$ cat src/rtl/arb_pkg.sv
// Shared definitions for the arbiter output path.
// Contents:
//   ARB_DATA_WIDTH - default payload width for arbiter-path blocks.
//   ptr_width()    - pointer width for a power-of-two queue.
//                    The result is index bits plus one wrap bit.
package arb_pkg;

    localparam int unsigned ARB_DATA_WIDTH = 16;

    // Extra MSB lets equal indices be told apart as full or empty.
    function automatic int unsigned ptr_width(input int unsigned depth);
        return $clog2(depth) + 1;
    endfunction

endpackage

$ cat src/rtl/arb_out_fifo.sv
// First-word fall-through output FIFO that sits behind the arbiter.
// Ports:
//   aclk, areset        - clock; synchronous active-high reset.
//   prev_valid_i/_ready_o/_data_i - upstream (arbiter) handshake and payload.
//   next_valid_o/_ready_i/_data_o - downstream handshake and head payload.
//   count_o             - occupancy, 0..DEPTH.
//   full_o, empty_o     - occupancy == DEPTH / == 0.
// Every status output comes from registered pointers only.
// prev_ready_o therefore never sees next_ready_i, so a full FIFO cannot pass a word through.
module arb_out_fifo
    import arb_pkg::*;
#(
    parameter int unsigned DATA_WIDTH = ARB_DATA_WIDTH,
    parameter int unsigned DEPTH      = 4
) (
    input  logic                     aclk,
    input  logic                     areset,
    input  logic                     prev_valid_i,
    output logic                     prev_ready_o,
    input  logic [DATA_WIDTH-1:0]    prev_data_i,
    output logic                     next_valid_o,
    input  logic                     next_ready_i,
    output logic [DATA_WIDTH-1:0]    next_data_o,
    output logic [$clog2(DEPTH):0]   count_o,
    output logic                     full_o,
    output logic                     empty_o
);

    localparam int unsigned PtrW = ptr_width(DEPTH);
    localparam int unsigned IdxW = PtrW - 1;

    logic [PtrW-1:0]       wr_ptr_q, wr_ptr_d;
    logic [PtrW-1:0]       rd_ptr_q, rd_ptr_d;
    logic [DATA_WIDTH-1:0] mem_q [DEPTH];
    logic [IdxW-1:0]       wr_idx, rd_idx;
    logic                  push, pop;

    assign wr_idx = wr_ptr_q[IdxW-1:0];
    assign rd_idx = rd_ptr_q[IdxW-1:0];

    // Indices equal with wrap bits differing means the writer has lapped the reader.
    assign full_o  = (wr_ptr_q[IdxW] != rd_ptr_q[IdxW]) && (wr_idx == rd_idx);
    assign empty_o = (wr_ptr_q == rd_ptr_q);
    assign count_o = wr_ptr_q - rd_ptr_q;

    assign prev_ready_o = !full_o;
    assign next_valid_o = !empty_o;
    assign next_data_o  = empty_o ? '0 : mem_q[rd_idx];

    assign push = prev_valid_i && prev_ready_o;
    assign pop  = next_valid_o && next_ready_i;

    always_comb begin
        wr_ptr_d = wr_ptr_q;
        rd_ptr_d = rd_ptr_q;
        if (push) begin
            wr_ptr_d = wr_ptr_q + PtrW'(1);
        end
        if (pop) begin
            rd_ptr_d = rd_ptr_q + PtrW'(1);
        end
    end

    always_ff @(posedge aclk) begin
        if (areset) begin
            wr_ptr_q <= '0;
            rd_ptr_q <= '0;
        end else begin
            wr_ptr_q <= wr_ptr_d;
            rd_ptr_q <= rd_ptr_d;
        end
    end

    // Storage has no reset; the reset pointers hide any stale contents.
    always_ff @(posedge aclk) begin
        if (push && !areset) begin
            mem_q[wr_idx] <= prev_data_i;
        end
    end

endmodule

$ cat config.mk
export PLATFORM = ihp-sg13g2
export DESIGN_NAME = arb_out_fifo
export DESIGN_NICKNAME = d
export VERILOG_FILES = /design/src/rtl/arb_pkg.sv /design/src/rtl/arb_out_fifo.sv
export SDC_FILE = /design/constraint.sdc
export NUM_CORES = 1
export LEC_CHECK = 0
export BUFFER_PORTS_ARGS = -buffer_cell sg13g2_buf_2
export CORE_MARGIN = 20
export CORE_UTILIZATION = 62
export CTS_CLUSTER_DIAMETER = 50
export DETAILED_ROUTE_END_ITERATION = 10
export PLACE_DENSITY = 0.86
export SYNTH_ARGS = -nofsm -noshare
export SYNTH_HDL_FRONTEND = slang
export SYNTH_SLANG_ARGS = --single-unit
$ cat constraint.sdc
create_clock -name aclk -period 2.42 [get_ports aclk]
set_input_delay 0.484 -clock aclk [delete_from_list [all_inputs] [get_ports aclk]]
set_output_delay 0.484 -clock aclk [all_outputs]
set_load 0.01 [all_outputs]
$ cat ihp-sg13g2_excerpts/config.mk
# Excerpt of ihp-sg13g2/config.mk
# A value set with ?= is a default, which the design's own settings replace.
export DONT_USE_CELLS += \
sg13g2_lgcp_1 \
sg13g2_sighold \
sg13g2_slgcp_1 \
sg13g2_dfrbp_2
export IO_PLACER_V ?= Metal2
export IO_PLACER_H ?= Metal3
export MIN_ROUTING_LAYER    ?= Metal2
export MAX_ROUTING_LAYER    ?= Metal5
$ cat ihp-sg13g2_excerpts/tech.lef
# Excerpt of ihp-sg13g2/lef/sg13g2_tech.lef
LAYER Metal1
  TYPE ROUTING ;
  DIRECTION HORIZONTAL ;
  PITCH 0.42 ;
  WIDTH 0.16 ;
END Metal1
LAYER Metal2
  TYPE ROUTING ;
  DIRECTION VERTICAL ;
  PITCH 0.48 ;
  WIDTH 0.20 ;
END Metal2
LAYER Metal3
  TYPE ROUTING ;
  DIRECTION HORIZONTAL ;
  PITCH 0.42 ;
  WIDTH 0.20 ;
END Metal3
LAYER Metal4
  TYPE ROUTING ;
  DIRECTION VERTICAL ;
  PITCH 0.48 ;
  WIDTH 0.20 ;
END Metal4
LAYER Metal5
  TYPE ROUTING ;
  DIRECTION HORIZONTAL ;
  PITCH 0.42 ;
  WIDTH 0.20 ;
END Metal5
# Excerpt of ihp-sg13g2/lef/sg13g2_stdcell.lef
SITE CoreSite
  CLASS CORE ;
  SIZE 0.48 BY 3.78 ;
END CoreSite
$ cat ihp-sg13g2_excerpts/setRC.tcl
# Excerpt of ihp-sg13g2/setRC.tcl
# kohm/um and pF/um, for estimates until the routed wires are extracted.
set_layer_rc -layer Metal2 -resistance 2.53519E-03 -capacitance 1.69121E-04
set_layer_rc -layer Metal3 -resistance 1.54329E-03 -capacitance 1.82832E-04
set_layer_rc -layer Metal4 -resistance 6.31424E-04 -capacitance 1.66454E-04
set_layer_rc -layer Metal5 -resistance 6.84051E-04 -capacitance 8.57431E-05
set_wire_rc -signal -resistance 2.07259E-03 -capacitance 1.73072E-04
set_wire_rc -clock -resistance 2.48603E-03 -capacitance 1.44812E-04
$ cat ihp-sg13g2_excerpts/cells.lib
/* An excerpt, not the whole library; the values are those that the flow read. Cells: for some kinds
   of gate, the type with the most instances after synthesis of run 1. Some cells of the worst setup
   path after synthesis of run 1 are included. Delay tables are given for some arcs of that path,
   cut to the rows and columns near its slews and loads. Where several tables fit an arc's edges,
   the slowest sets its delay; tables that set no delay on this path are left out. The other tables
   are samples, cut to their first index points. Everything else is left out. */
/* ihp-sg13g2/lib/sg13g2_stdcell_typ_1p20V_25C.lib */
library (sg13g2_stdcell_typ_1p20V_25C) {
  delay_model : table_lookup;
  capacitive_load_unit (1,pf);
  leakage_power_unit : "1pW";
  time_unit : "1ns";
  voltage_unit : "1V";
  nom_temperature : 25;
  nom_voltage : 1.2;
  operating_conditions (sg13g2_stdcell_typ_1p20V_25C) {
    process : 1;
    temperature : 25;
    voltage : 1.2;
  }
  lu_table_template (TIMING_DELAY_7x7ds1) {
    variable_1 : input_net_transition;
    variable_2 : total_output_net_capacitance;
  }
  power_lut_template (passive_POWER_7x1ds1) {
    variable_1 : input_transition_time;
  }
  cell (sg13g2_and2_1) {
    area : 9.072;
    pin (X) {
      direction : "output";
      function : "(A*B)";
      max_capacitance : 0.3;
      timing () {
        related_pin : "B";
        timing_sense : positive_unate;
        timing_type : combinational;
        cell_rise (TIMING_DELAY_7x7ds1) {
          index_1 ("0.0186, 0.0966");
          index_2 ("0.001, 0.0234, 0.039");
          values ( \
            "0.0708644, 0.139707, 0.183297", \
            "0.101782, 0.171414, 0.21506" \
          );
        }
      }
    }
    pin (A) {
      direction : "input";
      capacitance : 0.00254256;
    }
    pin (B) {
      direction : "input";
      capacitance : 0.00253612;
    }
  }
  cell (sg13g2_buf_1) {
    area : 7.2576;
    cell_leakage_power : 110.317;
    pin (X) {
      direction : "output";
      function : "A";
      max_capacitance : 0.3;
      timing () {
        related_pin : "A";
        timing_sense : positive_unate;
        timing_type : combinational;
        cell_rise (TIMING_DELAY_7x7ds1) {
          index_1 ("0.0186, 0.0966");
          index_2 ("0.0234, 0.039, 0.0648, 0.108");
          values ( \
            "0.115315, 0.158891, 0.230819, 0.350969", \
            "0.149228, 0.192875, 0.26469, 0.385024" \
          );
        }
        cell_fall (TIMING_DELAY_7x7ds1) {
          index_1 ("0.0186, 0.0966");
          index_2 ("0.001, 0.0234, 0.039");
          values ( \
            "0.0526983, 0.107891, 0.142774", \
            "0.0854813, 0.142136, 0.177085" \
          );
        }
      }
    }
    pin (A) {
      direction : "input";
      capacitance : 0.00226339;
    }
  }
  cell (sg13g2_buf_2) {
    area : 9.072;
    pin (X) {
      direction : "output";
      function : "A";
      max_capacitance : 0.6;
      timing () {
        related_pin : "A";
        timing_sense : positive_unate;
        timing_type : combinational;
        cell_rise (TIMING_DELAY_7x7ds1) {
          index_1 ("0.0186, 0.0966");
          index_2 ("0.001, 0.0468");
          values ( \
            "0.0560683, 0.126202", \
            "0.0935084, 0.164723" \
          );
        }
      }
    }
    pin (A) {
      direction : "input";
      capacitance : 0.00261926;
    }
  }
  cell (sg13g2_dfrbpq_1) {
    area : 48.9888;
    cell_leakage_power : 510.516;
    pin (Q) {
      direction : "output";
      function : "IQ";
      max_capacitance : 0.3;
    }
    pin (CLK) {
      direction : "input";
      capacitance : 0.00276968;
      internal_power () {
        rise_power (passive_POWER_7x1ds1) {
          index_1 ("0.0186, 0.0966");
          values ( \
            "0.0110468, 0.0106605" \
          );
        }
      }
    }
    pin (D) {
      direction : "input";
      capacitance : 0.00141962;
    }
    pin (RESET_B) {
      direction : "input";
      capacitance : 0.00508666;
    }
    ff (IQ,IQN) {
      clear : "RESET_B'";
      clocked_on : "CLK";
      next_state : "D";
    }
  }
  cell (sg13g2_mux2_1) {
    area : 18.144;
    cell_leakage_power : 246.339;
    pin (X) {
      direction : "output";
      function : "(!S*A0)+(S*A1)";
      max_capacitance : 0.3;
      timing () {
        related_pin : "S";
        timing_sense : negative_unate;
        timing_type : combinational;
        when : "(A0 * !A1)";
        cell_fall (TIMING_DELAY_7x7ds1) {
          index_1 ("0.174, 0.3294");
          index_2 ("0.001, 0.0234");
          values ( \
            "0.193266, 0.259153", \
            "0.223782, 0.289763" \
          );
        }
      }
    }
    pin (A0) {
      direction : "input";
      capacitance : 0.00278055;
    }
    pin (A1) {
      direction : "input";
      capacitance : 0.00288461;
    }
    pin (S) {
      direction : "input";
      capacitance : 0.00505031;
    }
  }
  cell (sg13g2_nand2b_1) {
    area : 9.072;
    pin (Y) {
      direction : "output";
      function : "!(!A_N*B)";
      max_capacitance : 0.3;
      timing () {
        related_pin : "A_N";
        timing_sense : positive_unate;
        timing_type : combinational;
        cell_fall (TIMING_DELAY_7x7ds1) {
          index_1 ("0.0186, 0.0966");
          index_2 ("0.001, 0.0234");
          values ( \
            "0.0626503, 0.158686", \
            "0.0948581, 0.191487" \
          );
        }
      }
    }
    pin (A_N) {
      direction : "input";
      capacitance : 0.00224218;
    }
    pin (B) {
      direction : "input";
      capacitance : 0.00302537;
    }
  }
  cell (sg13g2_nor2b_1) {
    area : 9.072;
    cell_leakage_power : 130.258;
    pin (Y) {
      direction : "output";
      function : "!(A+!B_N)";
      max_capacitance : 0.3;
    }
    pin (A) {
      direction : "input";
      capacitance : 0.00292348;
    }
    pin (B_N) {
      direction : "input";
      capacitance : 0.00226593;
    }
  }
  cell (sg13g2_nor3_1) {
    area : 9.072;
    pin (Y) {
      direction : "output";
      function : "!(A+B+C)";
      max_capacitance : 0.3;
      timing () {
        related_pin : "C";
        timing_sense : negative_unate;
        timing_type : combinational;
        cell_rise (TIMING_DELAY_7x7ds1) {
          index_1 ("0.0186, 0.0966");
          index_2 ("0.001, 0.0234, 0.039");
          values ( \
            "0.05497, 0.255903, 0.392517", \
            "0.079928, 0.28532, 0.42247" \
          );
        }
      }
    }
    pin (A) {
      direction : "input";
      capacitance : 0.00301098;
    }
    pin (B) {
      direction : "input";
      capacitance : 0.00302226;
    }
    pin (C) {
      direction : "input";
      capacitance : 0.00289876;
    }
  }
}
# After elaboration in Yosys (flattened, before gate mapping)
# Memories as Yosys holds them, arrays and structs flattened. A register that Yosys moved wholly into a read port is not among the register bits.
# Cells that the tools add are included.
[op_classes]
add_sub_neg = 3
eq_ne = 3
muxes = 5
n_reduce_logical = 7
[op_table]
columns = ["operator", "count"]
rows = [
  ["16-bit two-way mux", 1],
  ["3-bit by 1-bit adder with 3-bit output, second input constant", 2],
  ["1-bit logical AND", 4],
  ["2-bit two-way mux", 2],
  ["3-bit equality test", 1],
  ["1-bit logical NOT", 3],
  ["3-bit subtractor", 1],
  ["2-bit equality test", 1],
  ["1-bit two-way mux", 2],
  ["1-bit != test", 1],
]
[totals]
regBits = 6
ramBits = 64
inputBits = 20
output_inout_bits = 23
memories = 1
[mem_list]
columns = ["memory", "depth", "word_bits", "read_ports", "rd_clocked_by_memory_dff", "write_ports", "line", "rtl"]
rows = [
  ["mem_q", 4, 16, 1, 1, 1, "arb_out_fifo.sv:34", "logic [DATA_WIDTH-1:0] mem_q [DEPTH];"],
]

# Depth between registers and ports, before layout
# Gate-level depths: netlist of run 1.
[logic_depth]
depth_word = 7
depth_mapped = 7

# Worst setup path before layout of run 1
# No wires, ideal clock.
[synth_timing]
path_type = "input-to-reg"
from = "in areset"
to = "mem mem_q[1][0] in the netlist's numbering"
setup_ps = 122
arrival_time_ps = 1458
required_time_ps = 2298
slack_ps = 840
stages = 7
n_path_buf = 3
path_cell_list = "buf_1 > nand2b_1 > nor3_1 > and2_1 > buf_2 > buf_1 > mux2_1"
[synth_between]
elab_chain_len = 4
[synth_rtl]
columns = ["element", "line", "rtl"]
rows = [
  ["start, declared", "arb_out_fifo.sv:17", "input logic areset,"],
  ["1-bit logical NOT", "arb_out_fifo.sv:76", "if (push && !areset) begin"],
  ["1-bit logical AND", "arb_out_fifo.sv:76", ""],
  ["1-bit two-way mux", "arb_out_fifo.sv:76", ""],
  ["1-bit two-way mux (not written as such)", "arb_out_fifo.sv:77", "mem_q[wr_idx] <= prev_data_i;"],
  ["end, declared", "arb_out_fifo.sv:34", ""],
]
# Every way passes these cells.

# Worst setup path in the final report of run 1
[layout_timing]
from = "reg rd_ptr_q[1]"
to = "out next_data_o[9]"
[layout_between]
elab_chain_len = 2
[layout_rtl]
columns = ["element", "line", "rtl"]
rows = [
  ["start, declared", "arb_out_fifo.sv:33", "logic [PtrW-1:0] rd_ptr_q, rd_ptr_d;"],
  ["start signal, assigned", "arb_out_fifo.sv:70", "rd_ptr_q <= rd_ptr_d;"],
  ["3-bit equality test", "arb_out_fifo.sv:43", "assign empty_o = (wr_ptr_q == rd_ptr_q);"],
  ["16-bit two-way mux", "arb_out_fifo.sv:48", "assign next_data_o = empty_o ? '0 : mem_q[rd_idx];"],
  ["end, declared", "arb_out_fifo.sv:23", "output logic [DATA_WIDTH-1:0] next_data_o,"],
]
# Every way passes these cells.

# Use of the excerpt's cells after synthesis of run 1
[synth_cells_by_type]
columns = ["cell", "count", "area_um2"]
rows = [
  ["dfrbpq_1", 72, 3527.2],
  ["mux2_1", 53, 961.6],
  ["nor2b_1", 18, 163.3],
  ["buf_1", 10, 72.6],
  ["nor3_1", 4, 36.3],
  ["buf_2", 3, 27.2],
  ["and2_1", 2, 18.1],
  ["nand2b_1", 2, 18.1],
  ["other types (18)", 77, 1406.2],
  ["total", 241, 6230.6],
]

# Cell delays on the worst setup path before layout of run 1
# No wires, ideal clock.
[synth_launch]
path_type = "input-to-reg"
port_arrival_ns = 0.4840
[synth_path_arcs]
columns = ["cell", "arc", "edge_in_out", "in_slew_ns", "fanout", "load_pF", "cell_delay_ns", "t_out_ns"]
rows = [
  ["buf_1", "A to X", "fall to fall", 0.0000, 9, 0.0250, 0.1032, 0.5872],
  ["nand2b_1", "A_N to Y", "fall to fall", 0.0844, 3, 0.0141, 0.1463, 0.7336],
  ["nor3_1", "C to Y", "fall to rise", 0.0943, 1, 0.0026, 0.0938, 0.8273],
  ["and2_1", "B to X", "rise to rise", 0.0839, 1, 0.0027, 0.1019, 0.9292],
  ["buf_2", "A to X", "rise to rise", 0.0266, 7, 0.0329, 0.1088, 1.0380],
  ["buf_1", "A to X", "rise to rise", 0.0771, 10, 0.0510, 0.2177, 1.2558],
  ["mux2_1", "S to X", "rise to fall", 0.2150, 1, 0.0014, 0.2026, 1.4583],
]
[synth_path_end]
arrival_time_ns = 1.4583
required_time_ns = 2.2984
slack_ns = 0.8400

==> out/metrics.yaml, run 1 <==
clock_tree:
  clkLatencyLatePin_ns: 0.33
  clock_path_buffers: 2
  postCtsSetupRepairBufs: 0
  cts_sinks: 72
  cts_buffers: 17
  htreeDepth: 4
  cts_tree: "built"
  holdBufCountCts: 0
  path_clk_slew_ns: 0.03
  postCtsResizedCells: 0
  cts-root-buf: "buf_4"
timing:
  max_slew_margin_pct: 77.70
  tightest_slew_ns: 0.5593
  hold-worst-slack_ns: 0.3176
  drv_slew: 0
  fin_crit_ns: 2.082
  hold_viol_final: 0
  rsz0062_at_grt: "no"
  fmax_ghz: 0.4803
  fin_crit_sh_pct: 86.03
  drv_fanout: 1
  worst_clock_skew_ns: 0.004069
  setup_viol: 0
  fin_setup_tns_ns: 0
die:
  fp.dieH_microns: 140.2
  die_area_sq_um: 19670
  tap_cells: 0
  rows: 25
  start_util_pct: 66.04
  die_w_microns: 140.2
  ioPinCount: 43
  core-area_sq_um: 9435
drt:
  metal2_length_mm: 5.294
  drt-total-wl_mm: 9.777
  first_pass_iters: 4
  postRouteAntennaNets: 0
  post_drt_via_cell_ratio: 5.543
  wl_metal3_mm: 4.272
  wl_metal4_microns: 210
  via_count: 2112
  drc_errors: 0
  avgRoutedWirePerCell_microns: 25.66
  drtIter0Drc: 116
synthesis:
  ys_types: 26
  synth_simple_gate_area_share_pct: 6.989
  synth_comb_area_leader: "multiplexers"
  ys_seq_elements: 72
  synth_xor_area_share_pct: 1.631
  synth-seq-area-share_pct: 56.61
  synth-compound-area-share_pct: 1.893
  synth_area_sq_um: 6231
  synthMuxAreaShare_pct: 29.06
  yosysWarnings: 1
  syn_inst: 241
  syn_avg_cell_area_sq_um: 25.85
critical_path:
  crit_type: "reg2out"
  crit_slowest_cell: "nor3_1"
  rr_startpoint: "rd_ptr_q[1]$_SDFFE_PP0P_"
  crit_path_cell_trace: "xor2_1, nor3_1, buf_1, buf_2, nor2b_1, buf_2"
  crit_fanout: 8
  cp_top_family: "buffers and inverters"
  r2r-end: "mem_q[2][10]$_DFFE_PP_"
  reg2reg_slack_ns: 0.72
  r2r_cells: 5
  crit_cells: 6
  crit_arrival_ns: 1.60
  crit_top_cell: "buf_2"
  slowest_delay_ns: 0.30
  worstSetupEndpointType: "primary output"
  required_ns: 1.94
  start_kind: "flop"
  critPathBufInv: 3
run_status:
  violations: "max-fanout violations"
  status: "finished with violations"
finish:
  area_growth_pct: 20.50
  fin_nets: 395
  diodes: 0
  finalCoreUtilization_pct: 79.58
  drive_gt1_share_pct: 20.47
placement:
  place.gp.congestion: 0.5045
  dp_hpwl_mm: 7.392
  io_buffers: 42
run:
  max_cap_violations: 0
global_route:
  grt_pass1_vias: 2339
  overflow: 0
  grtUsageTotal_pct: 7.141
  grt_pass1_wl_mm: 15.34
  grt_max_degree: 17
  antenna_found_initial: 0
power:
  p_per_area_nw_per_um2: 436.4
  finalPower_uw: 3276
  ir_worst_vdd_uv: 3173
  leakage_uw: 0.1725
min_path:
  min_delay_worst_endpoint: "mem_q[0][12]$_DFFE_PP_"
  worstHoldStart: "mem_q[0][12]$_DFFE_PP_"
  hold_path.class: "reg2reg"
  hold_depth: 1
==> cell families after synthesis <==
group / count (synthesis)
flip-flops: 72
multiplexers: 81
AND/OR/NAND/NOR: 44
XOR/XNOR: 7
buffers and inverters: 23
AO/OA/AOI/OAI: 13
other: 1
==> registers in the layout, indices dropped and copies added (netlist names), named ones only <==
name      count
rd_ptr_q      3
wr_ptr_q      3
mem_q        64
==> worst reg2reg max path: stages (launching register included) <==
cell	delay, ns
dfrbpq_1	0.25
xor2_1	0.30
nor3_2	0.11
nor4_2	0.45
buf_1	0.28
mux2_1	0.20
==> final cells by class <==
| cell class | instances | area (sq um) |
|---|---|---|
| Clock buffer | 17 | 391.9 |
| Timing Repair Buffer | 60 | 518.9 |
| Multi-Input combinational cell | 145 | 2466 |
| Sequential cell | 72 | 3527 |
| Fill cell | 353 | 1927 |
| Tie cell | 72 | 522.5 |
| Clock inverter | 8 | 43.55 |
| Inverter | 7 | 38.10 |
==> synth_stat cells (all sizes together) <==
cell | instances | share of area (%)
a21oi | 7 | 1.0
and2 | 2 | 0.29
buf | 16 | 3.1
dfrbpq | 72 | 57
inv | 7 | 0.61
mux2 | 65 | 19
mux4 | 16 | 9.8
nand2 | 4 | 0.47
nand2b | 2 | 0.29
nand3 | 3 | 0.44
nand3b | 2 | 0.41
nand4 | 1 | 0.17
nor2 | 3 | 0.35
nor2b | 18 | 2.6
nor3 | 5 | 0.84
nor4 | 2 | 0.70
o21ai | 6 | 0.87
or3 | 2 | 0.41
tiehi | 1 | 0.12
xnor2 | 3 | 0.70
xor2 | 4 | 0.93
==> metal layers <==
layer,track usage [%],vias to the layer above,part of all wire [%]
Metal1,-,1142,-
Metal4,0.09549,0,2.1
Metal2,18.17,938,54
Metal3,11.18,32,44
Metal5,0,-,0
==> cells in the final DEF, fill, tap and decap left out, drive strengths merged <==
cell / Yosys / final
buf: 16 / 77
dfrbpq: 72 / 72
tiehi: 1 / 72
mux2: 65 / 65
nor2b: 18 / 18
mux4: 16 / 16
inv: 7 / 15
a21oi: 7 / 7
o21ai: 6 / 6
nor3: 5 / 5
xor2: 4 / 4
nand2: 4 / 4
nor2: 3 / 3
xnor2: 3 / 3
nand3: 3 / 3
nand2b: 2 / 2
nand3b: 2 / 2
and2: 2 / 2
nor4: 2 / 2
or3: 2 / 2
nand4: 1 / 1
==> report_power, final <==
group | switching [uW] | internal, uW
Sequential | 88.8 | 1930
Combinational | 150 | 279
Clock | 317 | 507
Total | 556 | 2720
==> worst max-delay path by stage <==
stage,startpoint,to,slack (ns)
final,rd_ptr_q[1]$_SDFFE_PP0P_,next_data_o[9],0.34
after global routing,rd_ptr_q[1]$_SDFFE_PP0P_,next_data_o[11],0.18
after CTS,rd_ptr_q[1]$_SDFFE_PP0P_,next_data_o[11],0.32
after detailed placement,prev_valid_i,mem_q[2][8]$_DFFE_PP_,0.62
after global placement,prev_valid_i,mem_q[2][10]$_DFFE_PP_,0.64
after floorplan,areset,mem_q[1][0]$_DFFE_PP_,0.84
==> per-stage QoR <==
stage	cells	setup slack [ns]	cell area, sq um
finish	381	0.3381	7508
global route	381	0.1770	7508
CTS	381	0.3172	7508
detailed placement	356	0.6190	7073
global placement	356	0.6414	7073
floorplan	312	0.8400	6746
Power figures use the tool's default switching activity.
==> run 2: changes to the inputs <==
--- a/config.mk
+++ b/config.mk
@@ -11,6 +11,7 @@
 export CTS_CLUSTER_DIAMETER = 50
 export DETAILED_ROUTE_END_ITERATION = 10
 export PLACE_DENSITY = 0.86
+export SETUP_SLACK_MARGIN = 0.5
 export SYNTH_ARGS = -nofsm -noshare
 export SYNTH_HDL_FRONTEND = slang
 export SYNTH_SLANG_ARGS = --single-unit
==> out/metrics.yaml, run 2 (same netlist as run 1, synthesis figures left out) <==
die:
  tap_cells: 0
  start_util_pct: 66.04
  die_area_sq_um: 19670
  ioPinCount: 43
  rows: 25
  fp.dieH_microns: 140.2
  die_w_microns: 140.2
  core-area_sq_um: 9435
critical_path:
  required_ns: 1.94
  reg2reg_slack_ns: 0.71
  start_kind: "flop"
  r2r-end: "mem_q[2][10]$_DFFE_PP_"
  worstSetupEndpointType: "primary output"
  crit_fanout: 8
  crit_type: "reg2out"
  r2r_cells: 6
  rr_startpoint: "rd_ptr_q[1]$_SDFFE_PP0P_"
  crit_arrival_ns: 1.33
run:
  max_cap_violations: 0
timing:
  setup_viol: 0
  max_slew_margin_pct: 77.54
  worst_clock_skew_ns: 0.002804
  tightest_slew_ns: 0.5631
  fin_crit_ns: 1.813
  hold_viol_final: 0
  drv_slew: 0
  drv_fanout: 1
  fin_crit_sh_pct: 74.91
  fmax_ghz: 0.5516
  rsz0062_at_grt: "no"
  setup_ws_ns: 0.6072
  fin_setup_tns_ns: 0
  hold-worst-slack_ns: 0.3184
placement:
  pre_cts_ws_ns: 0.6190
  io_buffers: 42
  dp.cells: 356
  dp_hpwl_mm: 7.392
  place.gp.congestion: 0.5045
min_path:
  min_delay_worst_endpoint: "mem_q[0][12]$_DFFE_PP_"
  worstHoldStart: "mem_q[0][12]$_DFFE_PP_"
  hold_depth: 1
  hold_path.class: "reg2reg"
drt:
  postRouteAntennaNets: 0
  wl_metal3_mm: 4.311
  avgRoutedWirePerCell_microns: 25.79
  wl_metal4_microns: 177
  via_count: 2132
  drtIter0Drc: 114
  drc_errors: 0
  metal2_length_mm: 5.416
  drt-total-wl_mm: 9.905
  post_drt_via_cell_ratio: 5.552
  first_pass_iters: 4
power:
  leakage_uw: 0.1704
  ir_worst_vdd_uv: 3916
  finalPower_uw: 3282
  p_per_area_nw_per_um2: 434.7
clock_tree:
  path_clk_slew_ns: 0.03
  clock_path_buffers: 2
  cts_tree: "built"
  cts_sinks: 72
  cts-root-buf: "buf_4"
  cts_buffers: 17
  clkLatencyLatePin_ns: 0.33
  holdBufCountCts: 0
  htreeDepth: 4
global_route:
  grt_pass1_wl_mm: 15.41
  grt_pass1_vias: 2357
  antenna_found_initial: 0
  grt_max_degree: 17
  overflow: 0
  grtUsageTotal_pct: 7.166
finish:
  largest_reg_flops: 64
  drive_gt1_share_pct: 21.88
  largest_registers: "mem_q x64, rd_ptr_q x3, wr_ptr_q x3"
  diodes: 0
  largest_register: "mem_q"
  area_growth_pct: 21.20
  fin_nets: 398
  stdcell_count: 384
  final_common_cell: "tiehi"
  layout_common_cells: "tiehi (72), dfrbpq_1 (70), mux2_1 (53), buf_2 (48), nor2b_1 (18)"
run_status:
  violations: "max-fanout violations"
  status: "finished with violations"
==> run 2: worst max path at each step <==
stage / slack [ns] / cells past startpoint / start / to
global route: 0.50 / 6 / rd_ptr_q[1]$_SDFFE_PP0P_ / next_data_o[11]
detailed placement: 0.62 / 5 / prev_valid_i / mem_q[2][8]$_DFFE_PP_
CTS: 0.51 / 6 / wr_ptr_q[0]$_SDFFE_PP0P_ / next_data_o[11]
finish: 0.61 / 6 / rd_ptr_q[1]$_SDFFE_PP0P_ / next_data_o[9]
global placement: 0.64 / 5 / prev_valid_i / mem_q[2][10]$_DFFE_PP_
floorplan: 0.84 / 7 / areset / mem_q[1][0]$_DFFE_PP_
==> run 2: power breakdown <==
| part | internal (uW) | switching, uW | total (uW) |
|---|---|---|---|
| Sequential | 1930 | 89.9 | 2020 |
| Clock | 507 | 316 | 824 |
| Combinational | 282 | 152 | 434 |
| Total | 2720 | 558 | 3280 |
==> run 2: routing by layer <==
layer / track usage, % / vias to the layer above / share of wire (%)
Metal3: 11.20 / 28 / 44
Metal4: 0.09549 / 0 / 1.8
Metal2: 18.26 / 955 / 55
Metal1: - / 1149 / -
Metal5: 0 / - / 0
==> run 2: cell type report <==
cell class,instances,area [sq um]
multi-input combinational,145,2473
sequential,72,3531
timing repair buffer,63,551.6
fill,350,1883
inverter,7,38.10
tie,72,522.5
clock inverter,8,43.55
clock buffer,17,391.9
==> run 2: stage by stage <==
step / util, % / cell area, sq um
5_1_grt: 80.04 / 7552
3_3_place_gp: 74.96 / 7073
6_report: 80.04 / 7552
4_1_cts: 79.90 / 7539
2_1_floorplan: - / 6746
3_5_place_dp: 74.96 / 7073
==> run 2: what timing repair did <==
action                                  in CTS  in global routing
hold endpoints to repair                     0                  0
resized for setup                            2                  5
pin swaps                                    3                  0
setup buffers                                3                  0
endpoints found under the setup margin      16                 15
==> run 2: worst max-delay path, stage by stage (launching register included) <==
cell and delay [ns]:
dfrbpq_1 0.25, xor2_1 0.13, nor3_2 0.19, buf_2 0.16, buf_2 0.13, nor2b_1 0.05
buf_2 0.08
==> run 3: changes to the inputs <==
--- a/config.mk
+++ b/config.mk
@@ -7,10 +7,10 @@
 export LEC_CHECK = 0
 export BUFFER_PORTS_ARGS = -buffer_cell sg13g2_buf_2
 export CORE_MARGIN = 20
-export CORE_UTILIZATION = 62
+export CORE_UTILIZATION = 52
 export CTS_CLUSTER_DIAMETER = 50
 export DETAILED_ROUTE_END_ITERATION = 10
-export PLACE_DENSITY = 0.86
+export PLACE_DENSITY = 0.77
 export SETUP_SLACK_MARGIN = 0.5
 export SYNTH_ARGS = -nofsm -noshare
 export SYNTH_HDL_FRONTEND = slang
==> constraint.sdc (replaced) <==
create_clock -name aclk -period 1.5 [get_ports aclk]
set_input_delay 0.3 -clock aclk [delete_from_list [all_inputs] [get_ports aclk]]
set_output_delay 0.3 -clock aclk [all_outputs]
set_load 0.01 [all_outputs]
==> out/metrics.yaml, run 3 (same netlist as run 1, synthesis figures left out) <==
timing:
  tightest_slew_ns: 0.2104
  drv_fanout: 1
  fin_crit_sh_pct: 93.12
  fin_setup_tns_ns: 0
  rsz0062_at_grt: "yes"
  worst_clock_skew_ns: 0.003077
  drv_slew: 0
  max_slew_margin_pct: 91.61
  hold_viol_final: 0
  fmax_ghz: 0.7159
  fin_crit_ns: 1.397
  setup_viol: 0
global_route:
  grtUsageTotal_pct: 7.004
  overflow: 0
  grt_pass1_wl_mm: 16.88
  grt_max_degree: 17
  grt_pass1_vias: 2535
  antenna_found_initial: 0
finish:
  largest_reg_flops: 64
  fin_nets: 422
  drive_gt1_share_pct: 31.57
  stdcell_count: 415
  largest_registers: "mem_q x64, rd_ptr_q x3, wr_ptr_q x3"
  largest_register: "mem_q"
  diodes: 0
  area_growth_pct: 30.84
  layout_common_cells: "tiehi (72), dfrbpq_1 (65), mux2_1 (53), buf_2 (51), buf_8 (30)"
  final_common_cell: "tiehi"
min_path:
  hold_path.class: "in2reg"
critical_path:
  crit_path_cell_trace: "xor2_1, nor3_2, buf_2, buf_8, nor2b_1, buf_2"
  slowest_delay_ns: 0.19
  worstSetupEndpointType: "primary output"
  crit_top_cell: "buf_2"
  start_kind: "flop"
  crit_fanout: 8
  crit_arrival_ns: 1.10
  required_ns: 1.20
  crit_slowest_cell: "dfrbpq_2"
  crit_type: "reg2out"
drt:
  first_pass_iters: 4
  postRouteAntennaNets: 0
  wl_metal3_mm: 4.528
  wl_metal4_microns: 160
  drc_errors: 0
  via_count: 2260
  post_drt_via_cell_ratio: 5.446
  metal2_length_mm: 6.006
  drtIter0Drc: 112
  drt-total-wl_mm: 10.70
  avgRoutedWirePerCell_microns: 25.77
power:
  switching_power_uw: 953.2
  ir_worst_vdd_uv: 5422
  clkPwrFrac_pct: 25.7
  internal_power_uw: 4530
  p_seq_share_pct: 59.6
  swShare_pct: 17.38
  leakage_uw: 0.2766
  finalPower_uw: 5484
  p_per_area_nw_per_um2: 672.7
  combPwrFrac_pct: 14.7
clock_tree:
  cts_buffers: 17
  cts-root-buf: "buf_4"
  path_clk_slew_ns: 0.03
  cts_tree: "built"
  htreeDepth: 4
  cts_sinks: 72
  holdBufCountCts: 0
  clock_path_buffers: 2
  clkLatencyLatePin_ns: 0.34
die:
  die_area_sq_um: 22340
  ioPinCount: 43
  start_util_pct: 54.03
  die_w_microns: 149.5
  tap_cells: 0
  rows: 28
  core-area_sq_um: 11530
  fp.dieH_microns: 149.5
run:
  max_cap_violations: 0
run_status:
  violations: "max-fanout violations"
  status: "finished with violations"
placement:
  io_buffers: 42
  dp.cells: 363
  place.gp.congestion: 0.4948
  dp_hpwl_mm: 7.720
[run 3: final cells by class]
cell class                      count  area (sq um)
Tie cell                           72         522.5
Sequential cell                    72          3540
Fill cell                         488          3380
Clock inverter                      8         43.55
Clock buffer                       24         442.7
Timing Repair Buffer               87          1025
Multi-Input combinational cell    145          2538
Inverter                            7         39.92
[run 3: critical path: cells and delay by family, from the launching register on]
family | cells | cell delay [ns]
xor gates and xnor gates | 1 | 0.12
buffers and inverters | 3 | 0.30
DFF | 1 | 0.19
and+or+nand+nor | 2 | 0.15
[run 3: power by group through the flow]
stage / combinational [uW] / sequential (uW) / clock [uW]
2_1_floorplan: 558 / 3230 / 0
3_3_place_gp: 693 / 3280 / 0
3_5_place_dp: 710 / 3290 / 0
4_1_cts: 787 / 3270 / 1450
5_1_grt: 871 / 3300 / 1540
6_report: 807 / 3270 / 1410
[run 3: stage by stage]
step	util [%]	setup WS (ns)	area (sq um)	hold slack, ns
after detailed placement	62.11	0.1279	7163	0.3104
final	70.69	0.1032	8152	0.1811
after global routing	70.69	0.001464	8152	0.1527
after CTS	69.43	0.07076	8007	0.1657
after global placement	62.11	0.1499	7163	0.3079
after floorplan	-	0.1533	6924	0.2985
[run 3: worst paths after layout]
path / cells past startpoint / slack [ns] / to / startpoint
max: 6 / 0.10 / next_data_o[14] / rd_ptr_q[1]$_SDFFE_PP0P_
min: 2 / 0.18 / mem_q[1][11]$_DFFE_PP_ / prev_data_i[11]
max reg2reg: 8 / 0.18 / mem_q[2][9]$_DFFE_PP_ / rd_ptr_q[1]$_SDFFE_PP0P_
min reg2reg: 1 / 0.32 / mem_q[2][6]$_DFFE_PP_ / mem_q[2][6]$_DFFE_PP_
[run 3: what timing repair did]
action                                  4_1_cts  5_1_grt
endpoints found under the setup margin       93       94
resized for setup                            50       19
setup buffers                                16        4
pin swaps                                     5        5
[run 3: layer usage]
layer / GRT usage [%] / vias up / share of wire [%]
Metal1: - / 1203 / -
Metal2: 18.59 / 1032 / 56
Metal3: 10.42 / 25 / 42
Metal4: 0 / 0 / 1.5
Metal5: 0 / - / 0
